<file path="config.mk">
export PLATFORM = asap7
export DESIGN_NAME = display_scanout
export DESIGN_NICKNAME = d
export VERILOG_FILES = /design/src/rtl/display_scanout.sv
export SDC_FILE = /design/constraint.sdc
export NUM_CORES = 1
export LEC_CHECK = 0
export BUFFER_PORTS_ARGS = -buffer_cell BUFx2_ASAP7_75t_R
export CAP_MARGIN = 30
export CORE_MARGIN = 2
export CORE_UTILIZATION = 55
export CORNER = BC
export CTS_CLUSTER_SIZE = 20
export DETAILED_ROUTE_END_ITERATION = 8
export PLACE_DENSITY = 0.86
export SETUP_SLACK_MARGIN = 10.0
export SYNTH_ARGS = -nofsm -noshare
export SYNTH_HDL_FRONTEND = slang
export SYNTH_SLANG_ARGS = --single-unit
</file>
<file path="constraint.sdc">
# times in ps, capacitances in fF
create_clock -name clk -period 400 [get_ports clk]
set_clock_uncertainty 20 [all_clocks]
set_input_delay 40 -clock clk [delete_from_list [all_inputs] [get_ports clk]]
set_output_delay 40 -clock clk [all_outputs]
set_load 10 [all_outputs]
</file>
<file path="src/rtl/display_scanout.sv">
`default_nettype none
`timescale 1ns/1ps
// ============================================================================
// Module   : display_scanout
// Function : Raster timing generator that reads one complete buffered frame
//            in raster order and hands the buffer back via Buf1Empty.
//            Optional idle colour bars: define SCANOUT_COLORBAR_EN.
// Revision : 1.0
// ============================================================================
module display_scanout #(
  parameter int H_ACTIVE = 100,
  parameter int V_ACTIVE = 100,
  parameter int H_FP     = 4,
  parameter int H_SYNC   = 8,
  parameter int H_BP     = 8,
  parameter int V_FP     = 2,
  parameter int V_SYNC   = 2,
  parameter int V_BP     = 4
) (
  input  logic        clk,
  input  logic        reset,
  input  logic        Buffer1Full,
  input  logic [7:0]  R1,
  input  logic [7:0]  G1,
  input  logic [7:0]  B1,
  output logic        RE1,
  output logic [19:0] Addr1,
  output logic        Buf1Empty,
  output logic [7:0]  R_out,
  output logic [7:0]  G_out,
  output logic [7:0]  B_out,
  output logic        de,
  output logic        hsync,
  output logic        vsync,
  output logic        frame_done
);

  localparam int H_TOTAL = H_ACTIVE + H_FP + H_SYNC + H_BP;
  localparam int V_TOTAL = V_ACTIVE + V_FP + V_SYNC + V_BP;
  localparam int HW      = $clog2(H_TOTAL);
  localparam int VW      = $clog2(V_TOTAL);

  localparam logic [HW-1:0] H_LAST  = HW'(H_TOTAL - 1);
  localparam logic [HW-1:0] H_ACT_C = HW'(H_ACTIVE);
  localparam logic [HW-1:0] HS_BEG  = HW'(H_ACTIVE + H_FP);
  localparam logic [HW-1:0] HS_END  = HW'(H_ACTIVE + H_FP + H_SYNC);
  localparam logic [VW-1:0] V_LAST  = VW'(V_TOTAL - 1);
  localparam logic [VW-1:0] V_ACT_C = VW'(V_ACTIVE);
  localparam logic [VW-1:0] VS_BEG  = VW'(V_ACTIVE + V_FP);
  localparam logic [VW-1:0] VS_END  = VW'(V_ACTIVE + V_FP + V_SYNC);
  localparam logic [19:0]   ADDR_LAST = 20'(H_ACTIVE * V_ACTIVE - 1);

  typedef enum logic [1:0] {
    S_EMPTY = 2'd0,
    S_READY = 2'd1,
    S_SCAN  = 2'd2
  } state_t;

  state_t          state_q, state_d;
  logic [HW-1:0]   h_cnt_q, h_cnt_d;
  logic [VW-1:0]   v_cnt_q, v_cnt_d;
  logic            full_prev_q;
  logic            re1_q, re1_d;
  logic [19:0]     addr_q, addr_d;
  logic            frame_done_q, frame_done_d;
  logic            de1_q, hs1_q, vs1_q, scan1_q;
  logic            de_q, hs_q, vs_q;
  logic [23:0]     pix_q, pix_d;
  logic [23:0]     idle_rgb;
  logic            frame_wrap, full_rise, last_read;
  logic            act_now, act_next, hs_now, vs_now;

  always_comb begin
    h_cnt_d = h_cnt_q + HW'(1);
    v_cnt_d = v_cnt_q;
    if (h_cnt_q == H_LAST) begin
      h_cnt_d = '0;
      v_cnt_d = (v_cnt_q == V_LAST) ? '0 : v_cnt_q + VW'(1);
    end
  end

  assign frame_wrap = (h_cnt_q == H_LAST) && (v_cnt_q == V_LAST);
  assign full_rise  = Buffer1Full && !full_prev_q;
  assign last_read  = re1_q && (addr_q == ADDR_LAST);
  assign act_now    = (h_cnt_q < H_ACT_C) && (v_cnt_q < V_ACT_C);
  assign act_next   = (h_cnt_d < H_ACT_C) && (v_cnt_d < V_ACT_C);
  assign hs_now     = !((h_cnt_q >= HS_BEG) && (h_cnt_q < HS_END));
  assign vs_now     = !((v_cnt_q >= VS_BEG) && (v_cnt_q < VS_END));

  // READY arms on the last clock of a frame so SCAN owns the whole next frame.
  always_comb begin
    state_d      = state_q;
    frame_done_d = 1'b0;
    case (state_q)
      S_EMPTY: if (full_rise)  state_d = S_READY;
      S_READY: if (frame_wrap) state_d = S_SCAN;
      S_SCAN: begin
        if (last_read) begin
          state_d      = S_EMPTY;
          frame_done_d = 1'b1;
        end
      end
      default: state_d = S_EMPTY;
    endcase
    re1_d = (state_d == S_SCAN) && act_next;
    if (frame_wrap)  addr_d = '0;
    else if (re1_q)  addr_d = addr_q + 20'd1;
    else             addr_d = addr_q;
  end

`ifdef SCANOUT_COLORBAR_EN
  localparam int            BAR_W   = (H_ACTIVE / 8 > 0) ? H_ACTIVE / 8 : 1;
  localparam logic [HW-1:0] BAR_W_C = HW'(BAR_W);
  logic [HW-1:0] bar_num;
  logic [2:0]    bar_idx;
  logic [23:0]   bar_rgb_d, bar_rgb_q;

  // Bar order maps to RGB as R=~idx[1], G=~idx[2], B=~idx[0].
  always_comb begin
    bar_num   = h_cnt_q / BAR_W_C;
    bar_idx   = (bar_num > HW'(7)) ? 3'd7 : bar_num[2:0];
    bar_rgb_d = {{8{~bar_idx[1]}}, {8{~bar_idx[2]}}, {8{~bar_idx[0]}}};
  end

  always_ff @(posedge clk or negedge reset) begin
    if (!reset) bar_rgb_q <= '0;
    else        bar_rgb_q <= bar_rgb_d;
  end

  assign idle_rgb = bar_rgb_q;
`else
  assign idle_rgb = '0;
`endif

  always_comb begin
    pix_d = '0;
    if (de1_q) pix_d = scan1_q ? {R1, G1, B1} : idle_rgb;
  end

  always_ff @(posedge clk or negedge reset) begin
    if (!reset) begin
      state_q      <= S_EMPTY;
      h_cnt_q      <= '0;
      v_cnt_q      <= '0;
      full_prev_q  <= 1'b1;  // a level already high at release is not an edge
      re1_q        <= 1'b0;
      addr_q       <= '0;
      frame_done_q <= 1'b0;
      de1_q        <= 1'b0;
      hs1_q        <= 1'b1;
      vs1_q        <= 1'b1;
      scan1_q      <= 1'b0;
      de_q         <= 1'b0;
      hs_q         <= 1'b1;
      vs_q         <= 1'b1;
      pix_q        <= '0;
    end else begin
      state_q      <= state_d;
      h_cnt_q      <= h_cnt_d;
      v_cnt_q      <= v_cnt_d;
      full_prev_q  <= Buffer1Full;
      re1_q        <= re1_d;
      addr_q       <= addr_d;
      frame_done_q <= frame_done_d;
      de1_q        <= act_now;
      hs1_q        <= hs_now;
      vs1_q        <= vs_now;
      scan1_q      <= re1_q;
      de_q         <= de1_q;
      hs_q         <= hs1_q;
      vs_q         <= vs1_q;
      pix_q        <= pix_d;
    end
  end

  assign RE1                   = re1_q;
  assign Addr1                 = addr_q;
  assign Buf1Empty             = (state_q == S_EMPTY);
  assign frame_done            = frame_done_q;
  assign {R_out, G_out, B_out} = pix_q;
  assign de                    = de_q;
  assign hsync                 = hs_q;
  assign vsync                 = vs_q;

endmodule
`default_nettype wire

</file>
<file path="asap7_excerpts/config.mk">
# From asap7/config.mk (excerpt)
# A value set with ?= is a default, which the design's own settings replace.
export DONT_USE_CELLS          = *x1p*_ASAP7* *xp*_ASAP7*
export DONT_USE_CELLS          += SDF* ICG*
export MIN_ROUTING_LAYER       ?= M2
export MIN_CLK_ROUTING_LAYER   ?= M4
export MAX_ROUTING_LAYER       ?= M7
</file>
<file path="asap7_excerpts/tech.lef">
# From asap7/lef/asap7_tech_1x_201209.lef (excerpt)
LAYER M1
  TYPE ROUTING ;
  DIRECTION VERTICAL ;
  PITCH 0.036 ;
  WIDTH 0.018 ;
END M1
LAYER M2
  TYPE ROUTING ;
  DIRECTION HORIZONTAL ;
  WIDTH 0.018 ;
  PITCH 0.045 0.036 ;
END M2
LAYER M3
  TYPE ROUTING ;
  DIRECTION VERTICAL ;
  PITCH 0.036 ;
  WIDTH 0.018 ;
END M3
LAYER M4
  TYPE ROUTING ;
  DIRECTION HORIZONTAL ;
  PITCH 0.048 ;
  WIDTH 0.024 ;
END M4
LAYER M5
  TYPE ROUTING ;
  DIRECTION VERTICAL ;
  PITCH 0.048 ;
  WIDTH 0.024 ;
END M5
LAYER M6
  TYPE ROUTING ;
  DIRECTION HORIZONTAL ;
  PITCH 0.064 ;
  WIDTH 0.032 ;
END M6
LAYER M7
  TYPE ROUTING ;
  DIRECTION VERTICAL ;
  PITCH 0.064 ;
  WIDTH 0.032 ;
  TYPE ROUTING ;
  DIRECTION VERTICAL ;
END M7
# From asap7/lef/asap7sc7p5t_28_R_1x_220121a.lef (excerpt)
SITE asap7sc7p5t
  CLASS CORE ;
  SIZE 0.054 BY 0.270 ;
END asap7sc7p5t
</file>
<file path="asap7_excerpts/setRC.tcl">
# From asap7/setRC.tcl (excerpt)
# Resistance in kohm and capacitance in fF, per um of wire. Final timing uses extracted values instead.
set_layer_rc -layer M2 -resistance 4.62311E-02 -capacitance 1.84542E-01
set_layer_rc -layer M3 -resistance 3.63251E-02 -capacitance 1.53955E-01
set_layer_rc -layer M4 -resistance 2.03083E-02 -capacitance 1.89434E-01
set_layer_rc -layer M5 -resistance 1.93005E-02 -capacitance 1.71593E-01
set_layer_rc -layer M6 -resistance 1.18619E-02 -capacitance 1.76146E-01
set_layer_rc -layer M7 -resistance 1.25311E-02 -capacitance 1.47030E-01
set_wire_rc -signal -resistance 3.23151E-02 -capacitance 1.73323E-01
set_wire_rc -clock -resistance 5.13971E-02 -capacitance 1.44549E-01
</file>
<file path="asap7_excerpts/cells.lib">
/* Excerpt of the cell library that the flow read, with its values unchanged. It holds, for a
   selection of cell families, the type with the most total area after synthesis (run 1). It also
   covers part of the worst setup path after layout (run 1). Delay tables are given for some arcs of
   that path. All files have the units and conditions of the first. Everything else is left out. */
/* asap7/lib/NLDM/asap7sc7p5t_INVBUF_RVT_FF_nldm_220122.lib.gz */
library (asap7sc7p5t_INVBUF_RVT_FF_nldm_211120) {
  delay_model : table_lookup;
  capacitive_load_unit (1,ff);
  leakage_power_unit : "1pW";
  time_unit : "1ps";
  voltage_unit : "1V";
  nom_temperature : 0;
  nom_voltage : 0.77;
  operating_conditions (PVT_0P77V_0C) {
    process : 1;
    temperature : 0;
    voltage : 0.77;
  }
  cell (INVx1_ASAP7_75t_R) {
    area : 0.04374;
    leakage_power () {
      value : 32.6162;
    }
    pin (Y) {
      direction : output;
      function : "!A";
    }
    pin (A) {
      direction : input;
      capacitance : 0.683716;
    }
  }
}
/* asap7/lib/NLDM/asap7sc7p5t_SIMPLE_RVT_FF_nldm_211120.lib.gz */
library (asap7sc7p5t_SIMPLE_RVT_FF_nldm_250407) {
  lu_table_template (delay_template_7x7) {
    variable_1 : input_net_transition;
    variable_2 : total_output_net_capacitance;
  }
  cell (AND2x2_ASAP7_75t_R) {
    area : 0.08748;
    cell_leakage_power : 91.3895;
    leakage_power () {
      value : 91.3895;
    }
    pin (Y) {
      direction : output;
      function : "(A * B)";
    }
    pin (A) {
      direction : input;
      capacitance : 0.565527;
    }
    pin (B) {
      direction : input;
      capacitance : 0.577011;
    }
  }
  cell (NAND2x1_ASAP7_75t_R) {
    area : 0.08748;
    pin (Y) {
      direction : output;
      function : "(!A) + (!B)";
      timing () {
        related_pin : "B";
        timing_sense : negative_unate;
        timing_type : combinational;
        cell_rise (delay_template_7x7) {
          index_1 ("5, 10, 20, 40, 80, 160, 320");
          index_2 ("0.72, 1.44, 2.88, 5.76, 11.52, 23.04, 46.08");
          values ( \
            "6.22961, 8.31209, 12.2772, 19.9626, 35.14, 65.3641, 125.764", \
            "7.80387, 9.91639, 13.8902, 21.6295, 36.8554, 67.1283, 127.512", \
            "10.0462, 12.84, 17.2648, 25.0184, 40.2995, 70.6058, 131.058", \
            "13.3297, 16.99, 22.7989, 31.8865, 47.2529, 77.6117, 138.115", \
            "18.2496, 23.0692, 30.6842, 42.7136, 61.0688, 91.7357, 152.261", \
            "25.8527, 32.0535, 42.1948, 58.0262, 82.2779, 119.461, 180.477", \
            "38.1517, 46.3585, 59.5284, 80.5217, 112.785, 161.697, 236.168" \
          );
        }
      }
    }
    pin (A) {
      direction : input;
      capacitance : 1.07898;
    }
    pin (B) {
      direction : input;
      capacitance : 1.08055;
    }
  }
  cell (OR5x1_ASAP7_75t_R) {
    area : 0.11664;
    pin (Y) {
      direction : output;
      function : "(A) + (B) + (C) + (D) + (E)";
      timing () {
        related_pin : "E";
        timing_sense : positive_unate;
        timing_type : combinational;
        cell_fall (delay_template_7x7) {
          index_1 ("5, 10, 20, 40, 80, 160, 320");
          index_2 ("0.72, 1.44, 2.88, 5.76, 11.52, 23.04, 46.08");
          values ( \
            "31.5083, 34.6834, 39.835, 48.3359, 63.0679, 90.3514, 143.77", \
            "32.3439, 35.5111, 40.6736, 49.1681, 63.9006, 91.1815, 144.6", \
            "33.7983, 36.968, 42.1233, 50.6051, 65.3382, 92.6386, 146.06", \
            "36.176, 39.3605, 44.5211, 53.0345, 67.7755, 95.0875, 148.482", \
            "39.1863, 42.4702, 47.7857, 56.4203, 71.3412, 98.781, 152.188", \
            "43.464, 46.8916, 52.3713, 61.2829, 76.4368, 104.05, 157.606", \
            "50.9656, 54.6716, 60.5459, 69.905, 85.5438, 113.487, 167.243" \
          );
        }
      }
    }
    pin (A) {
      direction : input;
      capacitance : 0.56734;
    }
    pin (B) {
      direction : input;
      capacitance : 0.522478;
    }
    pin (C) {
      direction : input;
      capacitance : 0.520474;
    }
    pin (D) {
      direction : input;
      capacitance : 0.52088;
    }
    pin (E) {
      direction : input;
      capacitance : 0.561649;
    }
  }
}
/* asap7/lib/NLDM/asap7sc7p5t_SEQ_RVT_FF_nldm_220123.lib */
library (asap7sc7p5t_SEQ_RVT_FF_nldm_220123) {
  cell (DFFASRHQNx1_ASAP7_75t_R) {
    area : 0.37908;
    leakage_power () {
      value : 190.671;
    }
    pin (QN) {
      direction : output;
      function : "IQN";
    }
    pin (CLK) {
      direction : input;
      capacitance : 0.503152;
    }
    pin (D) {
      direction : input;
      capacitance : 0.623429;
    }
    pin (RESETN) {
      direction : input;
      capacitance : 0.802909;
    }
    pin (SETN) {
      direction : input;
      capacitance : 1.16446;
    }
    ff (IQN,IQNN) {
      clear : "!SETN";
      clocked_on : "CLK";
      next_state : "!D";
      preset : "!RESETN";
    }
  }
}
</file>
# Yosys cells after proc, flatten, opt, wreduce, memory -nomap -nowiden
# Cells that the tools add are included.
# Widths: inputs -> output; s select.
dict set report word_totals {
  register_bits 70
  in_bits 27
  output_inout_bits 50
  elab_cells 58
}
dict set report classes {
  n_addsub 3
  order_cmp 8
  n_eq_ne 6
  mux 13
  n_reduce_logical 13
}
# cell n
set op_table {}
lappend op_table {{$mux 24} 2}
lappend op_table {{$lt 7x7->1 const B} 6}
lappend op_table {{$mux 20} 2}
lappend op_table {{$mux 7} 3}
lappend op_table {{$add 20x1->20 const B} 1}
lappend op_table {{$eq 20x14->1 const B} 1}
lappend op_table {{$add 7x1->7 const B} 2}
lappend op_table {{$eq 7x7->1 const B} 2}
lappend op_table {{$ge 7x7->1 const B} 2}
lappend op_table {{$logic_and 1x1->1} 8}
lappend op_table {{$mux 2} 3}
lappend op_table {{$pmux 2 s3} 1}
lappend op_table {{$eq 2x2->1 const B} 2}
lappend op_table {{$logic_not 1->1} 3}
lappend op_table {{$eq 2x1->1 const B} 1}
lappend op_table {{$logic_not 2->1} 1}
lappend op_table {{$mux 1} 2}
lappend op_table {{$reduce_bool 2->1} 1}

# Logic depth before layout (Yosys ltp)
# Gate-level depths: netlist (run 1).
dict set report depth {
  depth_word 6
  ltp_mapped 6
}

# Worst setup path before layout (run 1)
# Ideal clock, no wire load.
dict set report synth_path {
  kind {flip-flop to flip-flop}
  from {register addr_q[0], in the netlist Addr1[0]}
  to {register addr_q[10], in the netlist Addr1[10]}
  setup_ps 14.8
  arrival_ps 196.8
  setup_slack_ps 168.5
  path_stages_with_launch 6
  period_less_slack_ps 231.5
  path_cell_list {DFFASRHQNx1 > OR5x1 > OR3x2 > OR5x1 > NAND2x1 > AND3x2}
}
dict set report synth_via {
  elab_chain_len 3
}
# item line_no
set synth_rtl {}
lappend synth_rtl {{start: declaration} 64} ;# logic [19:0] addr_q, addr_d;
lappend synth_rtl {{start signal: assignment} 163} ;# addr_q <= addr_d;
lappend synth_rtl {{$add 20x1->20} 107} ;# else if (re1_q) addr_d = addr_q + 20'd1;
lappend synth_rtl {{$mux 20} 107}
lappend synth_rtl {{$mux 20} 106} ;# if (frame_wrap) addr_d = '0;
# No other way between the ends. The select of a mux whose other input is x is not followed.
# A chain may end at the register's enable or synchronous reset.

# Worst setup path after layout (run 1)
dict set report layout_path {
  from {register re1_q, in the netlist RE1}
  to {register addr_q[10], in the netlist Addr1[10]}
}
dict set report layout_via {
  elab_chain_len 1
}
# item line_no
set layout_rtl {}
lappend layout_rtl {{start: declaration} 63} ;# logic re1_q, re1_d;
lappend layout_rtl {{start signal: assignment} 162} ;# re1_q <= re1_d;
lappend layout_rtl {{$reduce_bool 2->1 (no source line)} -}
# No other way between the ends.

# Cells and area after synthesis (run 1), for the excerpt's cell types
# cell_type n total_area_um2
set synth_cell_usage {}
lappend synth_cell_usage {DFFASRHQNx1 70 26.536}
lappend synth_cell_usage {AND2x2 34 2.974}
lappend synth_cell_usage {INVx1 62 2.712}
lappend synth_cell_usage {OR5x1 7 0.816}
lappend synth_cell_usage {NAND2x1 6 0.525}
lappend synth_cell_usage {{types not in the excerpt (30)} 121 12.932}
lappend synth_cell_usage {total 300 46.496}

# Slew, load and delay along the final worst setup path (run 1)
# Loads are pin plus wire capacitance. Wire resistance can move a delay away from a plain table lookup.
dict set report layout_path_start {
  kind {flip-flop to flip-flop}
  launch_clk_at_ps 45.3
}
# cell_type pins edge_in_out wire_delay_in_ps in_slew_ps output_load_fF cell_delay_ps t_out_ps
set layout_path_arcs {}
lappend layout_path_arcs {DFFASRHQNx1 {CLK to QN} {rise to fall} 0.0 25.2 9.34 71.1 116.4}
lappend layout_path_arcs {OR5x1 {E to Y} {fall to fall} 0.4 60.4 4.50 50.8 167.6}
lappend layout_path_arcs {OR3x2 {C to Y} {fall to fall} 0.3 32.5 5.01 35.2 203.1}
lappend layout_path_arcs {OR5x1 {E to Y} {fall to fall} 0.5 20.6 1.84 38.4 241.9}
lappend layout_path_arcs {NAND2x1 {B to Y} {fall to rise} 0.1 18.2 0.74 9.7 251.8}
lappend layout_path_arcs {AND3x2 {C to Y} {rise to rise} 0.1 14.5 0.72 20.6 272.5}
dict set report layout_path_end {
  arrival_ps 272.5
  required_time_ps 413.4
  setup_slack_ps 140.9
}

==> flow_summary.toml, run 1 <==
[job]
maxCapViolations = 0

[critical_path]
critPathKind = "flop to flop"
start_kind = "flop"
worst-path-max-fanout = 11
arrival_ps = 273
cp.required_ps = 413
crit_path_end_kind = "flop"

[cells_and_area]
layout_common_cells = "136 x BUFx2, 70 x DFFASRHQNx1, 70 x TIEHIx1"
final_common_cell = "BUFx2"
n_fill_cell = 390
drive_gt1_share_pct = 41.5
stdcell_count = 570
diodes = 0
nets = 526
synthToLayoutAreaGrowth_pct = 32.5

[logic_synthesis]
synthTopCellsByArea = "DFFASRHQNx1 57%, AND2x2 6.4%, INVx1 5.8%"
ys_types = 35
ys_seq_area_share_pct = 57.1
synth_top_area_cell = "DFFASRHQNx1"
synth_top_area_share_pct = 57.1
yosys_warnings = 1
ys_seq_elements = 70
syn_avg_cell_area_sq_um = 0.155
synthCells = 300
syn_area_sq_um = 46.5

[cts]
cts_tree = "built"
cts-root-buf = "BUFx2"
clk_pin_slew_worst_paths_ps = 27
h-tree-depth = 3
clock_sinks = 70
cts.path.max_buffers = 2
clock_latency_ps = 46
cts_made_buffers = 9

[die]
die_h_um = 13.2
num_io_pins = 77
row_count = 33
start_util_pct = 57.2
die_x_um = 13.2
die_area_sq_um = 174
core_sq_um = 81.3

[timing]
relSlewSlack_pct = 48.6
tns_ps = 0
worst_slew_pin_slew_ps = 164
finalHoldViolations = 0
fmax_mhz = 3860
setup_viol = 0
period_share_pct = 64.8
rsz0062_at_grt = "false"
period_needed_ps = 259
drv_slew = 0

[place]
port_buffers = 76
place_inst = 503
dp_hpwl_um = 672
place_congestion = 0.523

[detailed_routing]
drc_errors = 0
ant_nets = 0
avgRoutedWirePerCell_um = 1.68
drtPass1Iterations = 2
num_vias = 3317
viasPerCell = 5.82
first_iter_violations = 133
totalWireLength_um = 956

[grt]
grt_pass1_wl_um = 1550
use_m2_pct = 14.3
grt_pass1_vias = 3145
grt_busiest_layer = "M2"
grt_overflow = 0
grt_usage_pct = 6.73
grt_max_degree = 50
m3_usage_pct = 13.9
use_m4_pct = 2.39

[run_status]
outcome = "complete, no violations"

[power_and_ir_drop]
ir_drop_mv = 2.65
p_leak_nw = 29.3
power.density_nw_per_um2 = 5970

[min_path]
min_path_type = "input port to asynchronous set/reset pin"
[registers in the layout, indices dropped and copies added (netlist names)]
register / count
de1_q: 1
frame_done: 1
hsync: 1
Addr1: 20
de: 1
state_q: 2
full_prev_q: 1
vs1_q: 1
scan1_q: 1
pix_q: 24
RE1: 1
hs1_q: 1
v_cnt_q: 7
vsync: 1
h_cnt_q: 7
[per-stage QoR]
stage / worst slack (ps) / hold WS [ps] / total power, mW / util, % / area (sq um)
2_1_floorplan: 168 / -5.79 / 0.173 / - / 49.5
3_3_place_gp: 149 / 11.1 / 0.185 / 69.2 / 56.3
3_5_place_dp: 145 / 11.3 / 0.185 / 69.2 / 56.3
4_1_cts: 142 / 4.27 / 0.368 / 75.8 / 61.6
5_1_grt: 136 / 1.09 / 0.379 / 75.8 / 61.6
6_report: 141 / 0.689 / 0.368 / 75.8 / 61.6
[layout make-up]
type                       instances  area (sq um)  area share [%]
sequential                        70          26.5            43.1
multi-input combinational        158          16.4            26.6
timing repair buffer             128          9.35            15.2
tie                               70          3.06            4.97
inverter                          62          2.71            4.40
tap                               66          1.92            3.12
clock buffer                      12          1.30            2.11
clock inverter                     4         0.321           0.521
[per-layer routing]
metal	share of wire [%]	wire length (um)
M3	50	481
M2	37	355
M6	0	0
M4	8.3	79
M5	4.1	39
M7	0	0
[cells by family (layout without fill, tap and decap cells)]
group	count (synthesis)	in the layout	synth area share, %
compound gates	27	27	6.55
xor+xnor	13	13	4.58
buf+inv	71	206	7.53
flops	70	70	57.1
other cells	1	70	0.0941
simple gates	118	118	24.2
[critical path: stages (launching register included)]
cell and delay [ps]:
DFFASRHQNx1 71, OR5x1 51, OR3x2 35, OR5x1 38, NAND2x1 10, AND3x2 21
[power by group]
part	switching (mW)	total, mW	internal [mW]
Clock	0.0956	0.176	0.0807
Combinational	0.0198	0.0356	0.0157
Sequential	0.000784	0.156	0.155
Total	0.116	0.368	0.252
[final timing paths]
check | from | to | slack (ps) | cells past startpoint
worst min register to register | vs1_q | vsync | 8 | 1
min in group clk | R1[3] | pix_q[19] | 7 | 4
max in group asynchronous | reset | pix_q[13] | 278 | 2
worst max-delay path | RE1 | Addr1[10] | 141 | 5
worst max register to register | RE1 | Addr1[10] | 141 | 5
worst min-delay path | reset | pix_q[20] | 0.7 | 1
[Yosys cell counts (all sizes together)]
master	n
XOR2	4
OR5	7
NOR3	3
AND3	16
OAI21	9
OR3	14
OA21	2
NOR2	10
TIEHI	1
BUF	9
OA33	1
OR2	7
AO21	7
XNOR2	9
AO221	1
OR4	10
NAND2	6
INV	62
AND2	36
OA211	4
AOI211	1
AO22	1
AOI21	1
DFFASRHQN	70
AND4	9
[what timing repair did]
item,4_1_cts,5_1_grt
gates resized for setup,0,0
setup buffers,0,0
hold endpoints to repair,25,0
hold buffers,51,0
Power figures use the tool's default switching activity.
==> run 2: changes to the inputs <==
--- a/config.mk
+++ b/config.mk
@@ -5,14 +5,15 @@
 export SDC_FILE = /design/constraint.sdc
 export NUM_CORES = 1
 export LEC_CHECK = 0
+export ABC_AREA = 1
 export BUFFER_PORTS_ARGS = -buffer_cell BUFx2_ASAP7_75t_R
 export CAP_MARGIN = 30
 export CORE_MARGIN = 2
-export CORE_UTILIZATION = 55
+export CORE_UTILIZATION = 51
 export CORNER = BC
 export CTS_CLUSTER_SIZE = 20
 export DETAILED_ROUTE_END_ITERATION = 8
-export PLACE_DENSITY = 0.86
+export PLACE_DENSITY = 0.83
 export SETUP_SLACK_MARGIN = 10.0
 export SYNTH_ARGS = -nofsm -noshare
 export SYNTH_HDL_FRONTEND = slang
==> constraint.sdc (replaced) <==
# times in ps, capacitances in fF
create_clock -name clk -period 230 [get_ports clk]
set_clock_uncertainty 20 [all_clocks]
set_input_delay 23 -clock clk [delete_from_list [all_inputs] [get_ports clk]]
set_output_delay 23 -clock clk [all_outputs]
set_load 10 [all_outputs]
==> run 2 against run 1 <==
  * Global-route usage grew 1.8 points
  * Fmax grew 20%
  * Cell count grew 29%
  * First-iteration DRC count shrank 28%
  * Sequential power grew 73%
  * Register-to-register slack lost 130 ps
  * Clock-buffer cell count shrank 2
  * Critical path type unchanged
==> flow_summary.toml, run 2 <==
[detailed_routing]
drc_errors = 0
avgRoutedWirePerCell_um = 1.95
wl_m3_um = 749
viasPerCell = 6.06
first_iter_violations = 96
wl_m2_um = 464
totalWireLength_um = 1430
wl_m4_um = 158
ant_nets = 0
num_vias = 4457
drtPass1Iterations = 3

[grt]
grt_pass1_wl_um = 2250
grt_overflow = 0
grt_max_degree = 26
grt_pass1_vias = 4149
grt_usage_pct = 8.56

[power_and_ir_drop]
p_seq_share_pct = 44.1
p_leak_nw = 40.3
p_sw_share_pct = 37.6
power_frac_clock_pct = 43.3
ir_drop_mv = 4.46
power.switching_mw = 0.231
power.density_nw_per_um2 = 8110
p_total_mw = 0.613
p_int_mw = 0.382
power_frac_comb_pct = 12.6

[critical_path]
reg2reg_slack_ps = 13
arrival_ps = 232
crit_path_end_kind = "flop"
r2r_cells = 6
critPathKind = "flop to flop"
worst-path-max-fanout = 7
cp.required_ps = 245
start_kind = "flop"

[cts]
clk_pin_slew_worst_paths_ps = 34
cts_tree = "built"
clock_sinks = 70
cts-root-buf = "BUFx2"
cts_made_buffers = 9
cts.path.max_buffers = 2
clock_latency_ps = 49
h-tree-depth = 3

[logic_synthesis]
synth_top_area_share_pct = 49.1
synthArstFlopShare_pct = 100
synthTopCellsByArea = "DFFASRHQNx1 49%, NAND2x1 7.1%, NOR2x1 6.2%"
synth_top_area_cell = "DFFASRHQNx1"
yosys_warnings = 1
synthFlopType = "DFFASRHQNx1"
ys_seq_area_share_pct = 49.1
ys_top_cells_by_count = "70 x DFFASRHQNx1, 68 x INVx1, 44 x NAND2x1"
yosysMostFrequentCell = "DFFASRHQNx1"
syn_area_sq_um = 54.0
ys_types = 34
ys_seq_elements = 70
syn_avg_cell_area_sq_um = 0.146
synthCells = 370

[place]
dp_hpwl_um = 846
place_congestion = 0.549
post-place-ws_ps = 16.4
dpl_cell_area_sq_um = 65.5
port_buffers = 76
place_inst = 601

[run_status]
outcome = "complete, no violations"

[cells_and_area]
largest_reg_flops = 24
drive_gt1_share_pct = 43.6
synthToLayoutAreaGrowth_pct = 39.9
diodes = 0
stdcell_count = 735
layout_common_cells = "192 x BUFx2, 70 x DFFASRHQNx1, 70 x TIEHIx1"
nets = 683
utilization_pct = 74.1
final_common_cell = "BUFx2"
n_fill_cell = 411
top_register = "pix_q"
final_cell_area_sq_um = 75.6
multi_input_area_sq_um = 22.7
register_area_sq_um = 26.5

[timing]
drv_slew = 0
relSlewSlack_pct = 59.2
worst_slew_pin_slew_ps = 131
finalWorstSetupSlack_ps = 13.5
period_needed_ps = 217
fmax_mhz = 4620
setup_viol = 0
whs_ps = 2.37
rsz0062_at_grt = "true"
tns_ps = 0
period_share_pct = 94.1
finalHoldViolations = 0

[min_path]
min_path_type = "input port to asynchronous set/reset pin"

[job]
maxCapViolations = 0

[die]
start_util_pct = 53.0
row_count = 37
die_x_um = 14.3
core_sq_um = 102
die_area_sq_um = 204
num_io_pins = 77
die_h_um = 14.3
[run 2: cell types whose count changed in the layout (fill, tap and decap cells not counted), moves of 7 or more]
cell     change
NOR2x1      +27
AOI21x1     +13
NAND2x1     +38
AND2x2      -24
NOR2x2       +7
AND3x1      +15
BUFx2       +56
BUFx3       +33
OR3x1       -13
[run 2: timing repair]
item                                    4_1_cts  5_1_grt
endpoints found under the setup margin        0       16
setup buffers                                 0       12
hold buffers                                106        0
endpoints found under the hold margin        56        0
resized for setup                             0        1
[run 2: per-layer routing]
layer	GRT usage, %	vias up	share of wire (%)
M5	2.94	2	4.2
M2	17.7	2415	32
M4	2.61	47	11
M1	-	1643	-
M3	18.2	350	52
M6	0	0	0.070
M7	0	-	0
[run 2: kinds of logic after synthesis]
kind of cell,count (synthesis),share of synthesized area [%]
and+or+nand+nor,160,30.2
xor gates and xnor gates,6,1.78
AOI/OAI and AO/OA,46,9.85
DFF,70,49.1
other,1,0.0809
buffers and inverters,87,8.98
[run 2: power by group through the flow]
stage                     Combinational, mW  Clock [mW]  Sequential [mW]
after floorplan                      0.0194           0            0.279
after global placement               0.0418           0            0.280
after detailed placement             0.0422           0            0.280
after CTS                            0.0731       0.258            0.270
after global routing                 0.0804       0.282            0.271
final                                0.0772       0.265            0.270
[run 2: area by class of cell]
class	instances	area share (%)
Sequential cell	70	35.1
Multi-Input combinational cell	212	30.0
Timing Repair Buffer	217	21.7
Inverter	76	4.65
Tie cell	70	4.05
Tap cell	74	2.85
Clock buffer	10	0.964
Clock inverter	6	0.714
[run 2: final timing paths]
path / to / from
setup / recovery: Addr1[14] / Addr1[0]
hold / removal: pix_q[21] / reset
setup reg to reg: Addr1[14] / Addr1[0]
hold reg to reg: hsync / hs1_q
max in group asynchronous: Addr1[19] / reset
min in group clk: hsync / hs1_q
[run 2: worst max-delay path, cell delays in order (launching register included)]
cell and delay, ps:
DFFASRHQNx1 51, NOR2x1 17, NAND2x1 20, NOR3x1 24
NAND3x2 33, AND2x2 19, AND2x2 14
==> run 3: changes to the inputs <==
--- a/config.mk
+++ b/config.mk
@@ -5,11 +5,10 @@
 export SDC_FILE = /design/constraint.sdc
 export NUM_CORES = 1
 export LEC_CHECK = 0
-export ABC_AREA = 1
 export BUFFER_PORTS_ARGS = -buffer_cell BUFx2_ASAP7_75t_R
 export CAP_MARGIN = 30
 export CORE_MARGIN = 2
-export CORE_UTILIZATION = 51
+export CORE_UTILIZATION = 50
 export CORNER = BC
 export CTS_CLUSTER_SIZE = 20
 export DETAILED_ROUTE_END_ITERATION = 8
==> run 3 against run 2 <==
  * Global-route usage decreased by 0.43 points
  * Critical path type unchanged
  * Cell count decreased by 12%
  * Largest power group is now clock
  * Critical endpoint is now Addr1[18]
  * Routed wire length decreased by 10%
  * Design area shrank 9.7%
  * Sequential power about the same
  * Highest routed layer is now M5
  * Die area shrank 8.9%
  * Critical path depth fell by 1
  * Sequential share of layout area grew 3.8 points
  * Register-to-register slack got worse by 9 ps
==> flow_summary.toml, run 3 (synthesis results as in run 1) <==
[cells_and_area]
final_common_cell = "BUFx2"
utilization_pct = 75.5
top_register = "pix_q"
final_cell_area_sq_um = 68.2
stdcell_count = 650
register_area_sq_um = 26.5
drive_gt1_share_pct = 49.7
nets = 602
synthToLayoutAreaGrowth_pct = 46.8
layout_common_cells = "175 x BUFx2, 70 x DFFASRHQNx1, 70 x TIEHIx1"
largest_reg_flops = 24
n_fill_cell = 343
multi_input_area_sq_um = 16.7
diodes = 0

[timing]
fmax_mhz = 4430
period_needed_ps = 226
drv_slew = 0
relSlewSlack_pct = 65.0
rsz0062_at_grt = "true"
setup_viol = 0
finalHoldViolations = 0
worst_slew_pin_slew_ps = 112
tns_ps = 0
period_share_pct = 98.2

[detailed_routing]
ant_nets = 0
first_iter_violations = 115
avgRoutedWirePerCell_um = 1.98
drtPass1Iterations = 4
wl_m3_um = 676
wl_m2_um = 401
wl_m4_um = 143
totalWireLength_um = 1290
drc_errors = 0
num_vias = 3990
viasPerCell = 6.14

[grt]
grt_pass1_wl_um = 1900
grt_pass1_vias = 3670
grt_usage_pct = 8.13
grt_max_degree = 25
grt_overflow = 0

[cts]
cts-root-buf = "BUFx2"
clock_latency_ps = 48
h-tree-depth = 3
cts_made_buffers = 9
cts.path.max_buffers = 2
cts_tree = "built"
clock_sinks = 70
clk_pin_slew_worst_paths_ps = 29

[die]
die_x_um = 13.6
die_h_um = 13.6
die_area_sq_um = 186
core_sq_um = 90.3
start_util_pct = 51.5
num_io_pins = 77
row_count = 35

[place]
port_buffers = 76
place_congestion = 0.581
dpl_cell_area_sq_um = 58.8
place_inst = 535
dp_hpwl_um = 742

[power_and_ir_drop]
p_total_mw = 0.686
p_leak_nw = 37.6
ir_drop_mv = 4.35
power.density_nw_per_um2 = 10100

[critical_path]
worst-path-max-fanout = 6
crit_path_end_kind = "flop"
start_kind = "flop"
critPathKind = "flop to flop"
arrival_ps = 240
cp.required_ps = 244

[job]
maxCapViolations = 0

[run_status]
outcome = "complete, no violations"

[min_path]
min_path_type = "input port to flop"
-- run 3: changes by cell type in the layout (fill, tap and decap cells not counted), moves of 7 or more --
| cell | before | now |
|---|---|---|
| NAND2x1 | 44 | 6 |
| NOR2x1 | 37 | 10 |
| AND2x2 | 10 | 34 |
| BUFx2 | 192 | 175 |
| AND3x1 | 30 | 15 |
| AOI21x1 | 14 | 1 |
| OR3x1 | 0 | 11 |
| NOR2x2 | 7 | 0 |
-- run 3: power by group --
| part | internal (mW) | leakage, nW | switching [mW] |
|---|---|---|---|
| clock network | 0.169 | 1.42 | 0.174 |
| logic | 0.0325 | 28.8 | 0.0393 |
| registers | 0.270 | 7.29 | 0.00171 |
-- run 3: path summary, 6_finish.rpt --
| path | to | slack [ps] | from | cells after the start |
|---|---|---|---|---|
| max | Addr1[18] | 4 | Addr1[1] | 5 |
| min | pix_q[13] | 2 | G1[5] | 5 |
| max reg2reg | Addr1[18] | 4 | Addr1[1] | 5 |
| min reg2reg | hsync | 12 | hs1_q | 1 |
| max in group asynchronous | full_prev_q | 122 | reset | 6 |
| min in group asynchronous | pix_q[12] | 11 | reset | 6 |
-- run 3: critical path: stages, from the launching register on --
cell and delay [ps]:
DFFASRHQNx1 53, OR5x1 38, OR4x2 38, OR5x1 38
XNOR2x1 11, AND2x4 14
-- run 3: timing repair --
item | in CTS | in global routing
pin swaps | 0 | 4
setup endpoints to repair | 10 | 14
hold buffers | 80 | 10
hold endpoints to repair | 52 | 14
resized for setup | 1 | 4
setup buffers | 4 | 5
-- run 3: through the flow --
step,setup WS (ps),hold slack [ps]
finish,4.19,1.57
global route,0.338,-0.625
CTS,5.31,0.261
detailed placement,4.57,5.40
global placement,6.86,5.22
floorplan,5.28,-22.8
-- run 3: layout make-up --
type	instances	area share, %
well taps	70	2.99
inverters	62	3.97
multi-input cells	158	24.4
clock buffers	13	2.24
clock inverters	3	0.385
flip-flops and latches	70	38.9
repair buffers	204	22.6
tie cells	70	4.49
-- run 3: per-layer routing --
layer  GRT usage (%)  share of wire (%)
M2              16.2                 31
M3              17.8                 53
M4              2.14                 11
M5              3.33                5.0
M6                 0                  0
M7                 0                  0
